**config.mk**
```make
export PLATFORM = asap7
export DESIGN_NAME = nano_decoder_sequencer
export DESIGN_NICKNAME = d
export VERILOG_FILES = /design/src/rtl/nano_decoder_sequencer.sv
export SDC_FILE = /design/constraint.sdc
export NUM_CORES = 1
export LEC_CHECK = 0
export ABC_AREA = 1
export BUFFER_PORTS_ARGS = -buffer_cell BUFx2_ASAP7_75t_R
export CAP_MARGIN = 20
export CORE_AREA = 1 1 7.1 7.3
export CORNER = BC
export CTS_BUF_LIST = BUFx8_ASAP7_75t_R
export DETAILED_ROUTE_END_ITERATION = 10
export DIE_AREA = 0 0 8.1 8.3
export PLACE_DENSITY = 0.85
export SYNTH_ARGS = -nofsm -noshare
export SYNTH_HDL_FRONTEND = slang
export SYNTH_SLANG_ARGS = --single-unit
```
**constraint.sdc**
```tcl
# times in ps, capacitances in fF
create_clock -name clk -period 290 [get_ports clk]
set_input_delay 58 -clock clk [delete_from_list [all_inputs] [get_ports clk]]
set_output_delay 58 -clock clk [all_outputs]
set_load 5 [all_outputs]
```
**src/rtl/nano_decoder_sequencer.sv**
```systemverilog
// Program sequencer / instruction decoder for the 4-bit nano processor.
// Optional macro NANO_COND_JUMP_EN: 1111_aaaa decodes as jnz on r_eq_0 (else NOP).
module nano_decoder_sequencer (
  input  logic       clk,
  input  logic       reset_n,
  input  logic [7:0] pm_data_in,
  input  logic       pm_valid,
  input  logic       r_eq_0,
  output logic       pm_rd,
  output logic [7:0] pm_address,
  output logic [8:0] reg_en,
  output logic [3:0] source_sel,
  output logic       i_sel,
  output logic       x_sel,
  output logic       y_sel,
  output logic [3:0] ir_nibble
);

  typedef enum logic {FETCH = 1'b0, EXEC = 1'b1} state_t;

  state_t     state;
  logic [7:0] pc;
  logic [7:0] ir;

  // ddd 4 maps to the output register, everything else to its own bit
  function automatic logic [8:0] dst_bit(input logic [2:0] d);
    dst_bit = (d == 3'd4) ? 9'h100 : (9'd1 << d);
  endfunction

  always_ff @(posedge clk or negedge reset_n) begin
    if (!reset_n) begin
      state <= FETCH;
      pc    <= 8'h00;
      ir    <= 8'h00;
    end else begin
      case (state)
        FETCH: if (pm_valid) begin
          ir    <= pm_data_in;
          pc    <= pc + 8'd1;
          state <= EXEC;
        end
        EXEC: begin
          state <= FETCH;
          // pc already holds the incremented value, so the page comes from it
          if (ir[7:4] == 4'hE)
            pc <= {pc[7:4], ir[3:0]};
`ifdef NANO_COND_JUMP_EN
          else if (ir[7:4] == 4'hF && !r_eq_0)
            pc <= {pc[7:4], ir[3:0]};
`endif
        end
        default: state <= FETCH;
      endcase
    end
  end

`ifndef NANO_COND_JUMP_EN
  logic unused_r_eq_0;
  assign unused_r_eq_0 = r_eq_0;
`endif

  assign pm_rd      = reset_n && (state == FETCH);
  assign pm_address = pc;
  assign x_sel      = ir[4];
  assign y_sel      = ir[3];
  assign ir_nibble  = ir[3:0];

  logic [2:0] ddd;
  logic [2:0] sss;
  logic       post_inc;

  always_comb begin
    reg_en     = 9'h000;
    source_sel = 4'd0;
    i_sel      = 1'b0;
    ddd        = ir[7] ? ir[5:3] : ir[6:4];
    sss        = ir[2:0];
    post_inc   = 1'b0;
    if (state == EXEC) begin
      if (!ir[7]) begin
        reg_en     = dst_bit(ddd);
        source_sel = 4'd8;
        post_inc   = (ddd == 3'd7);
      end else if (ir[7:6] == 2'b10) begin
        reg_en     = dst_bit(ddd);
        source_sel = (sss == ddd) ? 4'd9 : {1'b0, sss};
        post_inc   = (ddd == 3'd7) || (sss == 3'd7);
      end else if (ir[7:5] == 3'b110) begin
        reg_en = 9'h010;
      end
      // when i itself is the destination the bus write wins over i + m
      if (post_inc) begin
        reg_en = reg_en | 9'h040;
        i_sel  = (ddd != 3'd6);
      end
    end
  end

endmodule

```
==> results of run 1 <==
[state kept, by name (all words and copies together) (netlist names)]
name and cells:
ir 8, pm_address 8, state 1
[cells in the mapped netlist]
master        n
NOR2x1       24
INVx1        19
DFFASRHQNx1  17
AND3x1       12
AO21x1       12
NOR2x2       10
NAND2x1       9
OAI21x1       9
AND2x2        7
AOI21x1       6
BUFx2         5
OA21x2        4
AND2x4        2
AO21x2        2
INVx2         2
INVx3         2
XOR2x1        2
XOR2x2        2
BUFx12f       1
BUFx3         1
BUFx4f        1
BUFx6f        1
INVx4         1
NAND3x1       1
OR4x1         1
TIEHIx1       1
XNOR2x2       1
[cell families after synthesis]
logic type / Yosys count
buffers and inverters: 33
AOI/OAI and AO/OA: 33
and+or+nand+nor: 66
xor gates and xnor gates: 5
other: 1
DFF: 17
[critical path, cell delays in order (launching register included)]
cell and delay, ps:
DFFASRHQNx1 42, BUFx6f 17, BUFx3 21, AND2x2 19, OAI21x1 7, NAND2x1 15, NAND2x1 9, OAI21x1 13
NOR2x1 10, BUFx2 20
[per-layer routing]
layer  global-route usage, %  share of wire (%)
M7                         0                  0
M5                      3.35                6.2
M2                      12.4                 34
M3                      14.4                 52
M6                         0                  0
M4                      1.95                7.4
[per-stage QoR]
step                total power [uW]  hold slack, ps  cell area, um^2  util [%]  setup slack (ps)
finish                           416            30.7             24.3      64.8              22.4
global route                     429            31.7             24.3      64.8              14.4
CTS                              416            31.9             24.1      64.2              5.54
detailed placement               339            42.8             23.5      62.7              42.3
global placement                 337            42.6             23.5      62.7              43.8
floorplan                        305            41.1             20.1         -              65.7
[cells in the final DEF, fill, tap and decap left out, drive strengths merged]
cell type  count
DFFASRHQN     17
INV           25
XOR2           4
OAI21          9
AND3          12
NAND3          1
AO21          14
OR4            1
AOI21          6
XNOR2          1
TIEHI         17
AND2           9
NOR2          34
NAND2          9
BUF           46
OA21           4
[final cells by class]
cell class,count,area share [%]
tie cells,17,3.06
multi-input cells,104,44.4
inverters,24,4.85
well taps,46,5.51
repair buffers,43,13.4
clock inverters,1,0.180
flip-flops and latches,17,26.5
clock buffers,3,2.16
[power by group through the flow]
stage | clock network, uW | registers (uW) | logic (uW)
finish | 76.6 | 121 | 218
global route | 79.9 | 123 | 227
floorplan | 0 | 122 | 183
detailed placement | 0 | 125 | 214
global placement | 0 | 124 | 212
CTS | 77.3 | 124 | 215
[worst min-delay path by stage]
stage | start | endpoint | slack (ps) | cells past startpoint
5_1_grt | reset_n | ir[0]$_DFFE_PN0P_ | 32 | 1
6_report | reset_n | ir[3]$_DFFE_PN0P_ | 31 | 1
2_1_floorplan | reset_n | ir[0]$_DFFE_PN0P_ | 41 | 0
4_1_cts | reset_n | ir[3]$_DFFE_PN0P_ | 32 | 1
3_5_place_dp | pm_address[5]$_DFFE_PN0P_ | pm_address[5]$_DFFE_PN0P_ | 43 | 1
3_3_place_gp | pm_address[5]$_DFFE_PN0P_ | pm_address[5]$_DFFE_PN0P_ | 43 | 1
==> results, run 1 <==
- The main combinational cell family by area after synthesis is simple AND/OR/NAND/NOR gates.
- The reg-to-reg startpoint is ir[7]$_DFFE_PN0P_.
- After floorplanning, the core was divided into 23 placement rows.
- Setup repair after global routing left no endpoint under its margin.
- Of the available clock period, the critical path in the final layout requires between 90% and 100%.
- The total placed cells including tap cells is 249.
- The power share of the clock group is 18.4%.
- The worst clock skew is 0.832 ps.
- The placeable core region is 37.6 um^2.
- The slew at the pin closest to its max-slew limit is 58.5 ps.
- Compared with the post-synthesis result, the final layout area differs by 25.1%.
- The flow ran to the end, and the final reports show no timing, DRC or antenna violations.
- For this run, the post-layout net count is 222.
- In this run the worst setup path terminates at source_sel[2].
- The minimum setup slack among reg-to-reg paths is ~120 ps.
- The detailed-router iteration count before antenna repair is 2.
- For this run, the number of Yosys warnings is 1.
- The final RePlAce weighted congestion is 0.502.
- The number of setup buffers added after CTS is 0.
- In this run, the number of DRC markers left after iteration 0 of detailed routing was 5.
- STA classifies the critical path endpoint as an output port.
- After clock tree synthesis, the flow added hold-fix buffers numbering 0.
- The cell type contributing the most total cell area after synthesis is DFFASRHQNx1.
- Yosys attributes the largest share of cell area to DFFASRHQNx1, NOR2x1, NOR2x2.
- The post-synthesis instance area is between 15 and 20 um^2.
- After synthesis, the netlist uses 27 different library cells.
- The analysis attributes to net switching a power of 181 uW.
- Setup total negative slack on the finished layout was measured at 0 ps.
- Tracing the worst setup path back leads to its startpoint at ir[7]$_DFFE_PN0P_.
- The maximum number of pins on one net before global-route repair is 19.
- In this run the tool buffered the top-level ports with 39 buffer cells.
- The capturing point of the worst reg2reg path is pm_address[1]$_DFFE_PN0P_.
- The clock buffer count from CTS is 3.
- The setup violation total in the final timing report is 0.
- The total overflow reported by the global router is 0.
- The repair_antennas step left the layout with diodes totalling 0.
- The global-route wire length before repair is 577 um.
- Net switching is 43.4% of the power.
- Combinational cells account for a little over half of the total power.
- Per report_power, the sequential group accounts for about 29% of the total.
- The final routed wire length divided by cell count is 1.32 um.
- The post-route netlist has 37.8% of its cells at a drive strength greater than 1.
- The fraction of synthesized cell area in xor and xnor cells is under 10%.
- The fraction of the mapped netlist area in adder cells is 0%.
- The wire length on M4 is 25 um.
- The power density over cell area is 17100 nW/um^2.
- The final-report hold violation count is 0.
- The floorplan step defined a die boundary enclosing 67.2 um^2.
- The clock sink count is 17.
- The max-capacitance violation count is 0.
- Summed over all nets, wire length on M3 after detailed routing comes to 174 um.
- Clock-pin slew was measured on the worst setup and hold paths at 10 ps.
- The initial utilization of the core area, before any placement, comes to between 50% and 60%.
- The length of routed wiring on M2 is 115 um.
- In the routed design, unresolved DRC markers number 0.
- The standby leakage power is 0.0128 uW.
- The TritonCTS clock tree is built.
- The count of pins over their slew limit is 0.
- The overall die width is 8.10 um.
- After synthesis, flip-flops and latches occupy 33.1% of the total area.
- At the worst endpoint, the required time is about 230 ps.
- The average cell area after synthesis is 0.125 um^2.
- The cell count after synthesis is 155.
- The buffer cell driving the clock tree root is BUFx8.
- The highest attainable clock frequency is 3740 MHz.
- The number of vias after detailed routing is 1376.
- The top cell type's share of synthesized area is 33.1%.
- Summing the areas of all compound-gate instances in the mapped netlist gives around 18% of the synthesized area.
- The worst setup path is launched from a flop.
- Counting along the longest clock path gives a buffer depth of 2.
- The CTS H-tree depth is 1.
- During I/O placement, the number of pins put on the boundary was between 40 and 50.
- The count of cells in the finished layout, fillers not included, comes to approximately 260.
- The insertion delay to the later sink of the worst-skew pair is 33 ps.
- The type of the worst setup path is flop to output port.
- The remaining max-slew budget at the tightest pin is 81.7%.
- Across the VDD grid, the largest voltage drop is 0.00550 V.
- The clock period minus final worst setup slack is 268 ps.
- In this run the worst path has a maximum fanout of 8.
- In this run the remaining antenna-violating nets after routing total 0.
- The path class of the tightest hold or removal check is primary input to asynchronous set/reset pin.
- The vertical extent of the die is 8.30 um.
- After legalization and detailed placement, the total HPWL measured 288 um.
- The fill cell total of the finished layout is between 200 and 250.
- Dividing the detail-routed via count by the number of cells gives 5.40.
- The area of the multi-input gates is between 10 and 15 um^2.
- The routed wire length is 337 um.
- Measured in cells, the most critical reg-to-reg path has a length of 8.
- STA puts the critical path data arrival time at 210 ps.
- In the global route stage, overall resource usage came out at 6.58%.
- The synthesized netlist devotes between 30% and 40% of its cell area to simple gates.
- Registers take 6.44 um^2.
- The synthesized design contains 17 register bits.
- The number of global-route vias before repair came to 1405.
- The number of gates resized after cts is 0.
- Cell internal power was estimated by the tool at 235 uW.
(Power assumes the default switching activity.)
==> inputs of run 2 (changes only) <==
clock period = 270 ps   (was 290 ps; I/O delays follow)
==> run 2 against run 1 <==
Net effect: clock power is 8.9% higher; count of clock-buffer cells in the layout stayed put; critical path depth decreased by 2; sequential share of layout area down 0.24 points; power is 8.3% higher; die area unchanged; cell count rose by 0.39%; critical path type unchanged; highest routed layer unchanged.
==> results, run 2 (same netlist as run 1, synthesis figures left out) <==
- Setup violations remaining at the end of the flow were counted as 0.
- The area added between synthesis and finish is 26.2%.
- The combinational group share of total power is a little over half.
- After detailed routing, the wire length on M2 is 113 um.
- The worst hold path begins at pm_data_in[5].
- Leaving out fill and tap cells, the most frequent cells in the layout are BUFx2, NOR2x1, INVx1, DFFASRHQNx1, TIEHIx1.
- On the final layout, the worst hold slack is 34.4 ps.
- The layout cell share with drive strength beyond 1 is 38.6%.
- The first routing iteration left 9 violations.
- After clock tree synthesis, the repair step resized 0 gates.
- The clock buffer count from CTS is 3.
- Global routing used around 6.7% of the available tracks.
- The most common cell type on the critical path is NOR2x2.
- Along the worst path, the maximum fanout reaches 5.
- The final critical path takes up 96.4% of the cycle.
- The die covers around 67 um^2.
- The clock period minus final worst setup slack is 260 ps.
- In this run, placement finished with an instance count of 250.
- For the pin with the worst max-slew slack, the measured transition is 48.0 ps.
- Global routing finished with a remaining overflow of 0.
- The post-detailed-route count of antenna-violating nets is 0.
- The standby leakage power is 0.0130 uW.
- The switching component of the power is about 200 uW.
- The number of standard cells in the final layout excluding fillers is 256.
- The total I/O pin count is between 40 and 50.
- TritonCTS built the clock tree.
- The HPWL after detailed placement is 291 um.
- The worst pin sits at a relative slew slack of approximately 85%.
- The library cell used most frequently in the layout, excluding fill and tap cells, is BUFx2.
- The routed via count divided by cell count is 5.36.
- In the routed design, unresolved DRC markers number 0.
- The arrival time at the worst endpoint is 206 ps.
- Net switching is 43.4% of the power.
- Static timing analysis puts the maximum clock frequency at roughly 3800 MHz.
- The largest single stage delay on the critical path is 51 ps.
- The insertion delay to the later sink of the worst-skew pair is 33 ps.
- The repair_antennas step left the layout with diodes totalling 0.
- The internal power of the cells totals 255 uW.
- The startpoint type of the worst setup path is a flop.
- The count of pins over their slew limit came to 0.
- The first detailed-routing pass took 2 iterations.
- Detailed routing inserted a total of 1373 vias.
- The critical path goes through INVx1 > AO21x1 > NOR2x2 > AND2x4 > NOR2x2 > OAI21x1 > BUFx2.
- The power density over cell area is 18400 nW/um^2.
- The number of setup buffers added after CTS is 2.
- After detailed placement, the total cell area comes to approximately 24 um^2.
- The total power is 451 uW.
- The worst min-delay path class is primary input to flop.
- The share of total power dissipated in the clock network is 18.5%.
- The critical path starts at ir[6]$_DFFE_PN0P_.
- After the last flow step, the layout net total stands at about 220.
- The worst-case vdd ir drop is 0.00565 V.
- By startpoint and endpoint, the worst setup path is classified as flop to output port.
- The routed wire length is between 300 and 400 um.
- The overall die width is 8.10 um.
- The initialized floorplan defines 23 standard-cell rows.
- The final routed wire length divided by cell count is between 1 and 1.5 um.
- The slowest stage of the critical path belongs to the cell DFFASRHQNx1.
- The global-route wire length before repair is just under 600 um.
- The vertical extent of the die is between 8 and 9 um.
- The clock passes through at most 2 buffers.
- In this run the worst setup path terminates at reg_en[6].
- At the end of routability-driven placement, the weighted congestion stood at 0.500.
- The run finished with clean final reports.
- The length of routed M3 wiring is 178 um.
- The M4 capacity usage during global routing is about 1.7%.
- In this run the most used layer during global routing was M3.
- The endpoint identified for the worst register-to-register timing path is pm_address[1]$_DFFE_PN0P_.
- The max-capacitance violation count is 0.
- The initial utilization of the core area, before any placement, comes to 51.8%.
- Buffers placed on the I/O ports in this run total 39.
- The routed design uses 28 um of M4 wire.
- The floorplan step defined a core boundary enclosing 37.6 um^2.
- STA classifies the critical path endpoint as an output port.
- The data required time of the critical path is approximately 220 ps.
- The M3 demand-to-capacity share in global routing is 15.0%.
- The M2 layer usage reported by global route is 12.8%.
- Setup repair after global routing left no endpoint under its margin.
- The clock transition time at the flip-flop clock pins of the worst setup and hold paths is 11 ps.
- The minimum setup slack among reg-to-reg paths is 102 ps.
- The CTS H-tree depth is 1.
- Clock tree synthesis selected as its root buffer the cell BUFx8.
- The worst clock skew is 1.33 ps.
- The final total negative setup slack is 0 ps.
- The fraction of power consumed by sequential logic is between 20% and 30%.
- The path depth of the worst reg2reg path is 6.
- The final-report hold violation count is 0.
- The reg-to-reg startpoint is state$_DFF_PN0_.
- The maximum number of pins on one net before global-route repair is 18.
- CTS saw 17 sinks.
- The final instance area is ~25 um^2.
- The cts-stage hold buffer count is 0.
- The number of global-route vias before repair is 1367.
-- run 2: metrics by stage --
stage / setup slack [ps] / util [%]
after CTS: 8.51 / 65.4
after floorplan: 49.7 / -
after detailed placement: 25.9 / 63.0
final: 9.65 / 65.4
after global placement: 27.1 / 63.0
after global routing: 1.09 / 65.4
-- run 2: worst min path at each step --
stage / to / slack [ps] / cells after the start
2_1_floorplan: ir[0]$_DFFE_PN0P_ / 37 / 0
3_3_place_gp: pm_address[5]$_DFFE_PN0P_ / 43 / 1
3_5_place_dp: pm_address[5]$_DFFE_PN0P_ / 43 / 1
4_1_cts: ir[5]$_DFFE_PN0P_ / 34 / 2
5_1_grt: ir[5]$_DFFE_PN0P_ / 34 / 2
6_report: ir[5]$_DFFE_PN0P_ / 34 / 2
-- run 2: power groups by stage --
stage / clock [uW] / combinational [uW] / sequential, uW
global route: 86.5 / 247 / 132
floorplan: 0 / 197 / 132
CTS: 84.4 / 238 / 131
finish: 83.4 / 237 / 130
detailed placement: 0 / 231 / 135
global placement: 0 / 229 / 134
-- run 2: critical path, delay by kind of cell (launching register included) --
family | cells | cell delay (ps)
flops | 1 | 51
compound gates | 2 | 41
simple gates | 3 | 40
buf+inv | 2 | 40
-- run 2: per-layer routing --
| layer | share of wire, % | vias to the layer above |
|---|---|---|
| M1 | - | 568 |
| M2 | 33 | 705 |
| M3 | 52 | 75 |
| M4 | 8.2 | 25 |
| M5 | 6.1 | 0 |
| M6 | 0 | 0 |
| M7 | 0 | - |
-- run 2: area by class of cell --
cell class | instances | area [um^2]
inverters | 24 | 1.18
repair buffers | 44 | 3.46
well taps | 46 | 1.34
clock inverters | 1 | 0.0583
tie cells | 17 | 0.744
multi-input cells | 104 | 10.8
fillers | 213 | 13.0
clock buffers | 3 | 0.525
flip-flops and latches | 17 | 6.44
